**config.mk**
```make
export PLATFORM = asap7
export DESIGN_NAME = clock_set_ctrl
export DESIGN_NICKNAME = d
export VERILOG_FILES = /design/src/rtl/clock_pkg.sv /design/src/rtl/btn_sync_edge.sv /design/src/rtl/clock_set_ctrl.sv
export SDC_FILE = /design/constraint.sdc
export NUM_CORES = 1
export LEC_CHECK = 0
export ABC_AREA = 1
export BUFFER_PORTS_ARGS = -buffer_cell BUFx3_ASAP7_75t_R
export CORE_MARGIN = 2
export CORE_UTILIZATION = 25
export CORNER = TC
export DETAILED_ROUTE_END_ITERATION = 16
export PLACE_DENSITY = 0.44
export SLEW_MARGIN = 5
export SYNTH_ARGS = -nofsm -noshare
export SYNTH_HDL_FRONTEND = slang
export SYNTH_SLANG_ARGS = --single-unit
```
**constraint.sdc**
```tcl
# times in ps, capacitances in fF
create_clock -name clk -period 430 [get_ports clk]
set_input_delay 64.5 -clock clk [delete_from_list [all_inputs] [get_ports clk]]
set_output_delay 64.5 -clock clk [all_outputs]
set_load 5 [all_outputs]
```
**src/rtl/clock_pkg.sv**
```systemverilog
// rtl/clock_pkg.sv - shared state encoding and time constants for the clock controller
package clock_pkg;

    // Controller modes; the encoding is also driven out on the mode port.
    typedef enum logic [1:0] {
        ST_RUN     = 2'd0,
        ST_SET_MIN = 2'd1,
        ST_SET_HR  = 2'd2
    } clock_state_t;

    // Default auto-repeat delay and SET-mode inactivity timeout, in 1 Hz ticks.
    localparam int DEF_REPEAT_TICKS  = 2;
    localparam int DEF_TIMEOUT_TICKS = 30;

    // Terminal counts used by the seconds/minutes counters for their wrap flags.
    localparam int MAX_SEC = 59;
    localparam int MAX_MIN = 59;

    // Mode-button sequencing: RUN -> SET_MIN -> SET_HR -> RUN.
    function automatic clock_state_t mode_step(input clock_state_t s);
        case (s)
            ST_RUN:     return ST_SET_MIN;
            ST_SET_MIN: return ST_SET_HR;
            default:    return ST_RUN;
        endcase
    endfunction

    // True in either of the time-setting modes.
    function automatic logic is_set_state(input clock_state_t s);
        return (s == ST_SET_MIN) || (s == ST_SET_HR);
    endfunction

endpackage

```
**src/rtl/btn_sync_edge.sv**
```systemverilog
// rtl/btn_sync_edge.sv - button synchronizer with registered rising-edge press pulse
module btn_sync_edge #(
    parameter int SYNC_STAGES = 2
) (
    input  logic clk,
    input  logic rst,
    input  logic btn,
    output logic level,
    output logic press
);

    logic [SYNC_STAGES-1:0] sync_q;
    logic                   level_d;

    // Metastability chain: the raw button ripples through SYNC_STAGES flops.
    always_ff @(posedge clk or posedge rst) begin
        if (rst) begin
            sync_q <= '0;
        end else begin
            sync_q[0] <= btn;
            for (int i = 1; i < SYNC_STAGES; i++) begin
                sync_q[i] <= sync_q[i-1];
            end
        end
    end

    assign level = sync_q[SYNC_STAGES-1];

    // Registered rising-edge detect on the synchronized level.
    always_ff @(posedge clk or posedge rst) begin
        if (rst) begin
            level_d <= 1'b0;
            press   <= 1'b0;
        end else begin
            level_d <= level;
            press   <= level & ~level_d;
        end
    end

endmodule

```
**src/rtl/clock_set_ctrl.sv**
```systemverilog
// rtl/clock_set_ctrl.sv - clock mode controller and counter increment scheduler
module clock_set_ctrl
    import clock_pkg::*;
#(
    parameter int SYNC_STAGES   = 2,
    parameter int REPEAT_TICKS  = DEF_REPEAT_TICKS,
    parameter int TIMEOUT_TICKS = DEF_TIMEOUT_TICKS
) (
    input  logic       clk,
    input  logic       rst,
    input  logic       tick_1hz,
    input  logic       btn_mode,
    input  logic       btn_inc,
    input  logic       sec_wrap,
    input  logic       min_wrap,
    output logic       sec_inc,
    output logic       sec_clr,
    output logic       min_inc,
    output logic       hr_inc,
    output logic [1:0] mode,
    output logic       blink
);

    // Counters are wide enough to hold their terminal value.
    localparam int REP_W = $clog2(REPEAT_TICKS + 1);
    localparam int TO_W  = $clog2(TIMEOUT_TICKS + 1);

    logic mode_press;
    logic mode_level_unused;
    logic inc_press;
    logic inc_level;

    clock_state_t     state;
    clock_state_t     state_nxt;
    logic [REP_W-1:0] rep_cnt;
    logic [REP_W-1:0] rep_cnt_nxt;
    logic [TO_W-1:0]  to_cnt;
    logic [TO_W-1:0]  to_cnt_nxt;

    logic in_set;
    logic state_chg;
    logic rep_fire;
    logic inc_evt;
    logic timeout_hit;
    logic sec_inc_nxt;
    logic sec_clr_nxt;
    logic min_inc_nxt;
    logic hr_inc_nxt;
    logic blink_nxt;

    btn_sync_edge #(
        .SYNC_STAGES (SYNC_STAGES)
    ) u_sync_mode (
        .clk   (clk),
        .rst   (rst),
        .btn   (btn_mode),
        .level (mode_level_unused),
        .press (mode_press)
    );

    btn_sync_edge #(
        .SYNC_STAGES (SYNC_STAGES)
    ) u_sync_inc (
        .clk   (clk),
        .rst   (rst),
        .btn   (btn_inc),
        .level (inc_level),
        .press (inc_press)
    );

    // Next-state, counter and output decode from the state held this cycle.
    always_comb begin
        in_set      = is_set_state(state);

        // A held button produces one increment per tick once the hold delay has elapsed.
        rep_fire    = in_set && inc_level && tick_1hz &&
                      (rep_cnt == REP_W'(REPEAT_TICKS));

        // Mode press wins over any increment in the same cycle; press and repeat merge.
        inc_evt     = in_set && !mode_press && (inc_press || rep_fire);

        // Any increment activity in this cycle defers the timeout.
        timeout_hit = in_set && tick_1hz && !inc_press && !rep_fire &&
                      (to_cnt == TO_W'(TIMEOUT_TICKS - 1));

        state_nxt = state;
        if (mode_press) begin
            state_nxt = mode_step(state);
        end else if (timeout_hit) begin
            state_nxt = ST_RUN;
        end
        state_chg = (state_nxt != state);

        sec_inc_nxt = 1'b0;
        min_inc_nxt = 1'b0;
        hr_inc_nxt  = 1'b0;
        case (state)
            ST_RUN: begin
                // Normal time keeping: all carries land in the same cycle as sec_inc.
                sec_inc_nxt = tick_1hz;
                min_inc_nxt = tick_1hz && sec_wrap;
                hr_inc_nxt  = tick_1hz && sec_wrap && min_wrap;
            end
            ST_SET_MIN: begin
                min_inc_nxt = inc_evt;
            end
            ST_SET_HR: begin
                hr_inc_nxt = inc_evt;
            end
            default: begin
                sec_inc_nxt = 1'b0;
            end
        endcase

        // Seconds restart from zero whenever minute setting begins.
        sec_clr_nxt = (state == ST_RUN) && (state_nxt == ST_SET_MIN);

        rep_cnt_nxt = rep_cnt;
        if (!in_set || state_chg || !inc_level) begin
            rep_cnt_nxt = '0;
        end else if (tick_1hz && (rep_cnt != REP_W'(REPEAT_TICKS))) begin
            rep_cnt_nxt = rep_cnt + REP_W'(1);
        end

        to_cnt_nxt = to_cnt;
        if (!in_set || state_chg || mode_press || inc_press || rep_fire) begin
            to_cnt_nxt = '0;
        end else if (tick_1hz) begin
            to_cnt_nxt = to_cnt + TO_W'(1);
        end

        // Field blanking: off in RUN, starts visible-blank on entry, toggles each second.
        if (state_nxt == ST_RUN) begin
            blink_nxt = 1'b0;
        end else if (state_chg) begin
            blink_nxt = 1'b1;
        end else if (tick_1hz) begin
            blink_nxt = ~blink;
        end else begin
            blink_nxt = blink;
        end
    end

    // Mode FSM, counters and registered output pulses.
    always_ff @(posedge clk or posedge rst) begin
        if (rst) begin
            state   <= ST_RUN;
            rep_cnt <= '0;
            to_cnt  <= '0;
            sec_inc <= 1'b0;
            sec_clr <= 1'b0;
            min_inc <= 1'b0;
            hr_inc  <= 1'b0;
            blink   <= 1'b0;
        end else begin
            state   <= state_nxt;
            rep_cnt <= rep_cnt_nxt;
            to_cnt  <= to_cnt_nxt;
            sec_inc <= sec_inc_nxt;
            sec_clr <= sec_clr_nxt;
            min_inc <= min_inc_nxt;
            hr_inc  <= hr_inc_nxt;
            blink   <= blink_nxt;
        end
    end

    assign mode = state;

endmodule

```
### Word level (Yosys, flattened, before mapping)

Cells that the tools add are included.

| storage, ports and cells | value |
|---|---|
| register bits after elaboration | 22 |
| input port bits | 7 |
| output and inout bits | 7 |
| word-level logic and storage cells | 71 |

| cells by class | value |
|---|---|
| $add $sub $neg | 2 |
| equality and inequality tests | 7 |
| multiplexer cells | 13 |
| bitwise gates (word level) | 5 |
| reduce and logical (&&, ||, !) cells | 30 |

Operators by type and width:

| kind | number |
|---|---|
| logical AND 1 bit | 13 |
| 2-to-1 mux 5 bit | 2 |
| 2-to-1 mux 2 bit | 4 |
| logical OR 1 bit | 7 |
| adder 5 x 1 -> 5 bit, second input constant | 1 |
| == test 5 bit, second input constant | 1 |
| zero test 1 bit | 5 |
| == test 2 x 1 -> 1 bit, second input constant | 2 |
| == test 2 bit, second input constant | 2 |
| zero test 2 bit | 2 |
| 2-to-1 mux 1 bit | 4 |
| one-hot mux 1 bit (2 select lines) | 2 |
| one-hot mux 2 bit (2 select lines) | 1 |
| nonzero test 2 bit | 2 |
| inverter 1 bit | 3 |
| nonzero test 3 bit | 1 |
| adder 2 x 1 -> 2 bit, second input constant | 1 |
| bitwise AND 1 bit | 2 |
| inequality test 2 bit | 1 |
| inequality test 2 bit, second input constant | 1 |

### Logic depth before layout (Yosys ltp)

Gate-level depths: netlist of run 1.

| depth | value |
|---|---|
| depth after elaboration | 16 |
| mapped depth | 8 |
| depth with buffers taken out | 8 |

### Modules after synthesis

From an unflattened synthesis of run 1, not the netlist that was laid out.

| unflattened totals | value |
|---|---|
| cells, all modules | 111 |
| area, all modules | 16.344 sq um |

By module, submodules not included:

| module | instances | cells an instance | area an instance (sq um) | seq. area each (sq um) |
|---|---|---|---|---|
| clock_set_ctrl | 1 | 89 | 12.437 | 5.307 |
| btn_sync_edge | 2 | 11 | 1.954 | 1.516 |

### Worst setup path before layout of run 1

OpenSTA, ideal clock, no wires.

| timing path | value |
|---|---|
| kind | reg-to-reg |
| start point | reg state[0], in the netlist mode[0] |
| end point | reg rep_cnt[0] |
| library setup time | 21.8 ps |
| arrival time | 243.1 ps |
| required time | 408.2 ps |
| setup slack | 165.1 ps |
| stages on the path, launching flop included | 8 |
| path buffers | 0 |
| period minus slack after synthesis | 264.9 ps |
| cell sequence | DFFASRHQNx1 INVx2 NAND2x2 AOI21x1 NAND2x2 INVx2 NAND2x1 AND4x2 |

| between the ends | value |
|---|---|
| word-level cells in the longest chain between the ends | 14 |
| elaborated cells between the ends (all ways) | 21 |
| those cells by class | eq/ne (3); mux (4); reduce/logical (14) |

Ends and longest elaborated chain:

| what | RTL line | text |
|---|---|---|
| from (decl) | clock_set_ctrl.sv:33 | `clock_state_t state;` |
| from (signal assigned) | clock_set_ctrl.sv:156 | `state <= state_nxt;` |
| == test 2 x 1 -> 1 bit / == test 2 bit (equally long branches) | clock_pkg.sv:21, clock_pkg.sv:30 |  |
| logical OR 1 bit | clock_pkg.sv:30 | `return (s == ST_SET_MIN) \|\| (s == ST_SET_HR);` |
| logical AND 1 bit (3 in a row) | clock_set_ctrl.sv:76 | `rep_fire = in_set && inc_level && tick_1hz &&` |
| zero test 1 bit | clock_set_ctrl.sv:83 | `timeout_hit = in_set && tick_1hz && !inc_press && !rep_fire &&` |
| logical AND 1 bit (2 in a row) | clock_set_ctrl.sv:83 |  |
| 2-to-1 mux 2 bit | clock_set_ctrl.sv:89 | `end else if (timeout_hit) begin` |
| 2-to-1 mux 2 bit | clock_set_ctrl.sv:87 | `if (mode_press) begin` |
| inequality test 2 bit | clock_set_ctrl.sv:92 | `state_chg = (state_nxt != state);` |
| logical OR 1 bit * (2 in a row) | clock_set_ctrl.sv:119 | `if (!in_set \|\| state_chg \|\| !inc_level) begin` |
| 2-to-1 mux 2 bit / nonzero test 2 bit (equally long branches) | n/a |  |
| to (signal assigned) | clock_set_ctrl.sv:157 | `rep_cnt <= rep_cnt_nxt;` |
| to (decl) | clock_set_ctrl.sv:35 | `logic [REP_W-1:0] rep_cnt;` |

Mark *: on every way between the ends. The rest lies on a longest branch, timed or not.
A chain may end at the register's enable or synchronous reset.

### Worst setup path in the final report of run 1

Ends and elaborated chain as after synthesis.

==> metrics, run 1 <==
CP startpoint=mode[0]; Max Freq=3650 MHz; maximum VDD drop=1340 uV; Via Count=881; RSZ-0062 raised after global routing=false; fin worst setup slack=156 ps; vias per cell=4.52; Finished Layout Cells=195; Hold Startpoint=btn_mode; Post-DRT Antenna Nets=0; synth unique cells=19; clk root buf=BUFx2; area of the mapped netlist=15.2 um^2; Finish-stage setup viols=0; worst path required time=461 ps; critical path capture point type=flip-flop; Worst Path Arrival=305 ps; DR iter-0 viols=10; Cell Rows=28; kind of critical path=reg -> reg; Period minus WS final=274 ps; routability-driven placement congestion ratio=0.536; global-route usage over all layers=2.33%; critical path peak fanout=6; Area Overhead vs Synth=26.8%; Worst R2R End=rep_cnt[0]; CTS tree=done; DP Cell Count=191; most frequent cells in the layout=22 x DFFASRHQNx1, 22 x TIEHIx1, 21 x INVx1, 13 x BUFx3, 10 x NOR2x1; Switching Share=41.2%; CP max stage cell=DFFASRHQNx1; Cells after Synth=101; share of layout cells above drive strength 1=25.2%; core footprint=58.4 um^2; r2r startpoint=mode[0]; Worst-path clk slew=40 ps; Max Cap Violations=0; synth warn=1; Initial Util=26.1%; crit-path max cell delay=94 ps; Routed WL per cell=1.24 um; Seq. cell area=8.34 um^2; CP cell instances=INVx2, NAND2x2, AOI21x1, NAND2x2, INVx2, NAND2x1, AND4x2; Logic pwr share=38.9%; Setup Buffers After CTS=0; Top Family by Delay on Critical Path=simple AND/OR/NAND/NOR gates; Clk pwr share=21.2%; Worst slew margin=41.1%; Seq/Total Area, Yosys=54.8%; die width=11.8 um; Internal Pwr Total=93.3 uW; Num CTS Buffers=3; DP Worst Slack=163 ps; HP Class=in -> reg; Buf/Inv on CP=2; DRC viols=0; io pins=14; largest cells by area after synthesis=DFFASRHQNx1 55%, INVx1 6.0%, NOR2x1 5.7%; detailed placer's ending HPWL=191 um; startpoint type of the worst setup path=flip-flop; WP depth=7; Die Y=11.8 um; post-synth top area cell=DFFASRHQNx1; Final Hold Violating Endpoints=0; Yosys reg bits=22; clock sink total=22; DIE AREA=139 um^2; Post-CTS Resized=0; WHS Path Cells=1; Layout Nets=147; final WL=241 um; GRT overflow=0; sw power=65.5 uW; Seq pwr share=39.9%; later-pin clock latency in the skew report=49 ps; first-pass GRT wire length=411 um; maximum buffer depth of the clock tree=2; Hold Path End=u_sync_mode.sync_q[0]; largest net degree at the start of global routing=23; Leak Pwr=11.3 nW; n_diodes=0; power per standard cell area=8230 nW/um^2; H-tree Lvls=1; Slew @ Worst Pin=188 ps; Hold Buf Count CTS=0; vias in the first global route=855; area share of the largest cell type after synthesis=54.8%; status=completed; R2R Setup Slk=156 ps; Layout fillers=299; Slew Viols, Final=0; setup TNS=0 ps; fin crit share=63.8%; port bufs=13; first-pass iteration count of the detailed router=3; area of the multi-input gates=5.74 um^2; Max Clock Skew=5.83 ps; Mapped Avg Cell Area=0.151 um^2; R2R cell count=7
[state kept, by name, indices dropped and copies added (netlist names)]
signal	count
sec_inc	1
u_sync_mode.press	1
u_sync_mode.level_d	1
mode	2
hr_inc	1
u_sync_mode.sync_q	2
rep_cnt	2
sec_clr	1
to_cnt	5
min_inc	1
u_sync_inc.sync_q	2
u_sync_inc.press	1
u_sync_inc.level_d	1
blink	1
[how the worst max path moves through the flow]
stage | to | slack (ps)
finish | rep_cnt[0] | 156
floorplan | rep_cnt[0] | 165
detailed placement | rep_cnt[1] | 163
global placement | rep_cnt[1] | 162
CTS | rep_cnt[0] | 156
global route | rep_cnt[0] | 145
[cells in the mapped netlist]
library cell  number
AOI21x1            6
INVx1             21
XNOR2x2            1
INVx2              3
OR3x1              3
AND3x1             3
NOR2x1            10
NAND2x1            9
OR3x2              1
OAI22x1            1
NAND2x2            3
TIEHIx1            1
XOR2x2             4
AND4x2             2
AND5x1             1
DFFASRHQNx1       22
AND2x2             4
OAI21x1            5
AO21x1             1
[per-stage QoR]
step	total power [mW]	hold WS, ps	cell area (um^2)	utilization (%)
detailed placement	0.128	46.9	18.9	32.4
global placement	0.128	46.7	18.9	32.4
CTS	0.161	4.84	19.3	33.1
finish	0.159	6.80	19.3	33.1
floorplan	0.113	46.6	16.1	-
global route	0.166	3.40	19.3	33.1
[power by group through the flow]
stage          Combinational, mW  Sequential, mW  Clock (mW)
6_report                  0.0618          0.0634      0.0336
2_1_floorplan             0.0489          0.0640           0
3_5_place_dp              0.0627          0.0652           0
3_3_place_gp              0.0629          0.0653           0
5_1_grt                   0.0652          0.0641      0.0364
4_1_cts                   0.0628          0.0635      0.0351
[worst register-to-register path: stages, from the launching register on]
cell and delay [ps]:
DFFASRHQNx1 94, INVx2 23, NAND2x2 21, AOI21x1 22
NAND2x2 22, INVx2 11, NAND2x1 23, AND4x2 40
[area by class of cell]
type | count | share of cell area [%]
clock buffers | 4 | 2.04
inverters | 24 | 5.66
multi-input cells | 54 | 29.8
flip-flops and latches | 22 | 43.2
well taps | 56 | 8.46
tie cells | 22 | 4.98
repair buffers | 13 | 5.89
[logic make-up (layout without fill, tap and decap cells)]
kind of cell           Yosys count  in the layout  share of synthesized area [%]
AO/OA/AOI/OAI                   13             13                           9.96
XOR/XNOR                         5              5                           5.27
buffers and inverters           24             41                           7.18
flip-flops                      22             22                           54.8
other                            1             22                          0.287
AND/OR/NAND/NOR                 36             36                           22.5
[routing by layer]
| metal | vias up | routed length, um | track usage (%) |
|---|---|---|---|
| M1 | 359 | - | - |
| M2 | 489 | 100 | 5.06 |
| M3 | 22 | 119 | 4.39 |
| M4 | 11 | 14 | 1.04 |
| M5 | 0 | 7 | 0.920 |
| M6 | 0 | 0 | 0 |
| M7 | - | 0 | 0 |
Power figures use the tool's default switching activity.
==> run 2, diff against run 1 <==
==> constraint.sdc (replaced) <==
# times in ps, capacitances in fF
create_clock -name clk -period 285 [get_ports clk]
set_input_delay 42.75 -clock clk [delete_from_list [all_inputs] [get_ports clk]]
set_output_delay 42.75 -clock clk [all_outputs]
set_load 5 [all_outputs]
==> metrics, run 2 (synthesized netlist as in run 1, its figures left out) <==
status=completed; HP Class=in -> reg; R2R cell count=7 (unchanged); detailed placer's ending HPWL=200 um (+5.1%); Worst-path clk slew=41 ps (about the same); Worst R2R End=to_cnt[0]; port bufs=13 (unchanged); Leak Pwr=11.5 nW (+0.98%); DP Cell Count=191 (unchanged); Hold Startpoint=min_wrap; Setup Buffers After CTS=0 (unchanged); Post-DRT Antenna Nets=0 (unchanged); clock sink total=22 (unchanged); Period minus WS final=269 ps (-4.89 ps); die width=11.8 um (unchanged); vias per cell=4.55 (+0.66%); DRC viols=0 (unchanged); Finished Layout Cells=199 (+2.1%); share of layout cells above drive strength 1=27.3% (+2.1 points); H-tree Lvls=1 (unchanged); Layout Nets=151 (+2.7%); power per standard cell area=11900 nW/um^2 (+45%); startpoint type of the worst setup path=flip-flop; Post-CTS Resized=0 (unchanged); fin worst setup slack=15.7 ps (-140 ps); Worst Path Arrival=301 ps (-4 ps); fin crit share=94.5% (+31 points); RSZ-0062 raised after global routing=false; io pins=14 (unchanged); setup TNS=0 ps (unchanged); DP Worst Slack=19.6 ps (-143 ps); Via Count=905 (+2.7%); Worst slew margin=41.9% (+0.75 points); Top reg by flops=to_cnt; Hold Buf Count CTS=4 (+4); Post-Place Cell Area=18.9 um^2 (unchanged); first-pass GRT wire length=428 um (+4.1%); Slew @ Worst Pin=186 ps (-2.38 ps); Max Cap Violations=0 (unchanged); DR iter-0 viols=18 (+8); WHS Path Cells=3 (+2); first-pass iteration count of the detailed router=2 (-1); worst path required time=317 ps (-144 ps); critical path capture point type=flip-flop; kind of critical path=reg -> reg; maximum VDD drop=2470 uV (+85%); Finish-stage setup viols=0 (unchanged); Routed WL per cell=1.26 um (+2.1%); largest net degree at the start of global routing=23 (unchanged); GRT overflow=0 (unchanged); Initial Util=26.1% (unchanged); Final Hold Violating Endpoints=0 (unchanged); Die Y=11.8 um (unchanged); vias in the first global route=847 (-0.94%); final WL=251 um (+4.1%); Layout fillers=316 (+5.7%); R2R Setup Slk=16 ps (-140 ps); critical path peak fanout=6 (unchanged); Max Freq=3710 MHz (+1.8%); Cell Rows=28 (unchanged); later-pin clock latency in the skew report=50 ps (about the same); number of flip-flops in the largest register=5 (unchanged); r2r startpoint=mode[0]; clk root buf=BUFx2; n_diodes=0 (unchanged); DIE AREA=139 um^2 (unchanged); Num CTS Buffers=3 (unchanged); routability-driven placement congestion ratio=0.517 (-3.6%); design area=19.5 um^2 (+0.98%); Hold Path End=hr_inc; maximum buffer depth of the clock tree=2 (unchanged); CTS tree=done; Slew Viols, Final=0 (unchanged); global-route usage over all layers=2.44% (+0.11 points); core footprint=58.4 um^2 (unchanged); Area Overhead vs Synth=28.1%; most frequent cells in the layout=22 x DFFASRHQNx1, 22 x TIEHIx1, 21 x INVx1, 13 x BUFx3, 10 x NOR2x1; Max Clock Skew=4.60 ps (-1.23 ps)
run 2: layer usage:
| layer | part of all wire, % | up-vias | track usage, % | wire, um |
|---|---|---|---|---|
| M2 | 42 | 497 | 5.47 | 106 |
| M5 | 2.4 | 0 | 0.683 | 6 |
| M6 | 0 | 0 | 0 | 0 |
| M1 | - | 367 | - | - |
| M3 | 49 | 32 | 4.48 | 122 |
| M4 | 6.4 | 9 | 1.30 | 16 |
| M7 | 0 | - | 0 | 0 |
run 2: per-stage QoR:
step                util (%)  hold WS (ps)  power, mW
finish                  33.4          3.55      0.233
global route            33.4          2.27      0.243
detailed placement      32.4          46.9      0.193
global placement        32.4          46.9      0.193
floorplan                  -          32.4      0.170
CTS                     33.4          2.30      0.236
run 2: final cells by class:
| cell class | instances | area [um^2] | area share, % |
|---|---|---|---|
| clock inverter | 1 | 0.0729 | 0.374 |
| tap | 56 | 1.63 | 8.38 |
| clock buffer | 3 | 0.219 | 1.12 |
| sequential | 22 | 8.34 | 42.8 |
| tie | 22 | 0.962 | 4.94 |
| inverter | 24 | 1.09 | 5.61 |
| multi-input combinational | 54 | 5.74 | 29.5 |
| timing repair buffer | 17 | 1.43 | 7.33 |
run 2: how the worst max path moves through the flow:
stage | end | cells after the start | startpoint
2_1_floorplan | rep_cnt[0] | 7 | mode[0]
4_1_cts | to_cnt[4] | 7 | mode[0]
3_5_place_dp | rep_cnt[0] | 7 | mode[0]
5_1_grt | rep_cnt[0] | 7 | mode[0]
3_3_place_gp | rep_cnt[1] | 7 | mode[0]
6_report | to_cnt[0] | 7 | mode[0]
run 2: report_power, final:
| part | total (mW) | internal (mW) | switching (mW) |
|---|---|---|---|
| clock network | 0.0422 | 0.0124 | 0.0298 |
| logic | 0.0945 | 0.0374 | 0.0571 |
| registers | 0.0958 | 0.0814 | 0.0144 |
| total | 0.233 | 0.131 | 0.101 |
run 2: worst max-delay path: stages (launching register included):
cell and delay (ps):
DFFASRHQNx1 95, INVx2 23, NAND2x2 20, AOI21x1 21, NAND2x2 22, INVx2 11, OR3x2 43, NOR2x1 14
==> run 3, diff against run 2 <==
==> constraint.sdc (replaced) <==
# times in ps, capacitances in fF
create_clock -name clk -period 260 [get_ports clk]
set_input_delay 39 -clock clk [delete_from_list [all_inputs] [get_ports clk]]
set_output_delay 39 -clock clk [all_outputs]
set_load 5 [all_outputs]
==> metrics, run 3 (synthesized netlist as in run 1, its figures left out) <==
Power, Total=267 uW (+15%); Period minus WS final=244 ps (-25.3 ps); later-pin clock latency in the skew report=50 ps (about the same); clk root buf=BUFx2; io pins=14 (unchanged); Max Cap Violations=0 (unchanged); design area=20.2 um^2 (+3.7%); Seq pwr share=36.7% (-4.5 points); Max Clock Skew=4.72 ps (+0.122 ps); largest net degree at the start of global routing=23 (unchanged); Leak Pwr=12.6 nW (+10%); Final Hold Violating Endpoints=0 (unchanged); first-pass iteration count of the detailed router=2 (unchanged); power per standard cell area=13200 nW/um^2 (+11%); GRT overflow=0 (unchanged); H-tree Lvls=1 (unchanged); Fin Hold WS=7.69 ps (+4.13 ps); vias per cell=4.57 (+0.44%); Initial Util=26.1% (unchanged); Slew @ Worst Pin=183 ps (-3.46 ps); RSZ-0062 raised after global routing=false; share of layout cells above drive strength 1=31.3% (+4.1 points); global-route usage over all layers=2.52% (+0.086 points); Routed WL per cell=1.24 um (-1.5%); final WL=256 um (+2.0%); die width=11.8 um (unchanged); R2R cell count=7 (unchanged); Cell Rows=28 (unchanged); Via Count=941 (+4.0%); most frequent cells in the layout=22 x DFFASRHQNx1, 22 x TIEHIx1, 21 x INVx1, 18 x BUFx3, 10 x NOR2x1; maximum VDD drop=1970 uV (-20%); Die Y=11.8 um (unchanged); core footprint=58.4 um^2 (unchanged); DRC viols=0 (unchanged); Final Util=34.6% (+1.2 points); startpoint type of the worst setup path=flip-flop; Num CTS Buffers=3 (unchanged); Clk pwr share=17.2% (-1.0 points); number of flip-flops in the largest register=5 (unchanged); Switching Share=42.1% (-1.5 points); Post-Place Cell Area=19.3 um^2 (+2.2%); vias in the first global route=954 (+13%); detailed placer's ending HPWL=207 um (+3.1%); routability-driven placement congestion ratio=0.527 (+1.9%); CTS tree=done; Internal Pwr Total=154 uW (+18%); Max Freq=4100 MHz (+10%); n_diodes=0 (unchanged); Finish-stage setup viols=0 (unchanged); Logic pwr share=46.1% (+5.5 points); first-pass GRT wire length=446 um (+4.2%); Area Overhead vs Synth=32.8%; HP Class=in -> reg; DR iter-0 viols=6 (-12); Top reg by flops=to_cnt; CP max stage cell=DFFASRHQNx1; Post-CTS Resized=0 (unchanged); crit-path max cell delay=68 ps (-26 ps); Layout Nets=158 (+4.6%); Worst Path Arrival=277 ps (-24 ps); status=completed; clock sink total=22 (unchanged); port bufs=13 (unchanged); Worst slew margin=43.0% (+1.1 points); Worst-path clk slew=40 ps (about the same); CP cell instances=BUFx3, NAND2x2, AOI21x1, NAND2x2, INVx2, OR3x2, NOR2x1; critical path peak fanout=5 (-1); DIE AREA=139 um^2 (unchanged); Post-DRT Antenna Nets=0 (unchanged); Slew Viols, Final=0 (unchanged); setup TNS=0 ps (unchanged); fin crit share=93.8% (-0.64 points); sw power=112 uW (+11%); most frequent CP cell=NAND2x2; WHS Path Cells=3 (unchanged); critical path capture point type=flip-flop; maximum buffer depth of the clock tree=2 (unchanged); worst path required time=294 ps (-23 ps); kind of critical path=reg -> reg
[run 3: cell count changes in the layout (fill, tap and decap cells not counted), sizes merged]
cell	before	now
BUF	20	27
[run 3: final timing paths]
| kind | startpoint | end | slack [ps] |
|---|---|---|---|
| worst max-delay path | mode[0] | to_cnt[4] | 16 |
| worst min-delay path | sec_wrap | hr_inc | 8 |
| worst max register to register | mode[0] | to_cnt[4] | 16 |
| worst min register to register | u_sync_inc.sync_q[0] | u_sync_inc.sync_q[1] | 45 |
| max in group asynchronous | rst | sec_clr | 199 |
| min in group asynchronous | rst | u_sync_mode.press | 25 |
[run 3: stage by stage]
step / setup WS [ps] / std cells
CTS: 10.1 / 205
detailed placement: 5.09 / 195
global placement: 8.56 / 195
finish: 16.0 / 206
global route: 4.94 / 206
floorplan: -3.95 / 122
[run 3: power groups by stage]
stage / Sequential, mW / Clock (mW) / Combinational, mW
2_1_floorplan: 0.106 / 0 / 0.0812
3_3_place_gp: 0.104 / 0 / 0.113
3_5_place_dp: 0.105 / 0 / 0.113
4_1_cts: 0.0985 / 0.0480 / 0.122
5_1_grt: 0.0989 / 0.0507 / 0.129
6_report: 0.0979 / 0.0458 / 0.123
[run 3: metal layers]
metal | track usage (%) | routed length (um)
M7 | 0 | 0
M4 | 1.36 | 16
M3 | 4.84 | 125
M6 | 0 | 0
M5 | 0.653 | 6
M2 | 5.47 | 108
[run 3: area by class of cell]
type | count | area, um^2
clock buffer | 3 | 0.219
timing repair buffer | 24 | 2.08
tap | 56 | 1.63
tie | 22 | 0.962
clock inverter | 1 | 0.0729
multi-input combinational | 54 | 5.80
sequential | 22 | 8.34
fill | 281 | 38.2
inverter | 24 | 1.09
[run 3: worst max-delay path: cells and delay by family (launching register included)]
kind | cells | cell delay [ps]
buf+inv | 2 | 43
compound gates | 1 | 20
simple gates | 4 | 94
flops | 1 | 68
[run 3: what timing repair did]
item,4_1_cts,5_1_grt
endpoints found under the setup margin,4,2
endpoints found under the hold margin,3,0
hold buffers,5,0
setup buffers,1,1
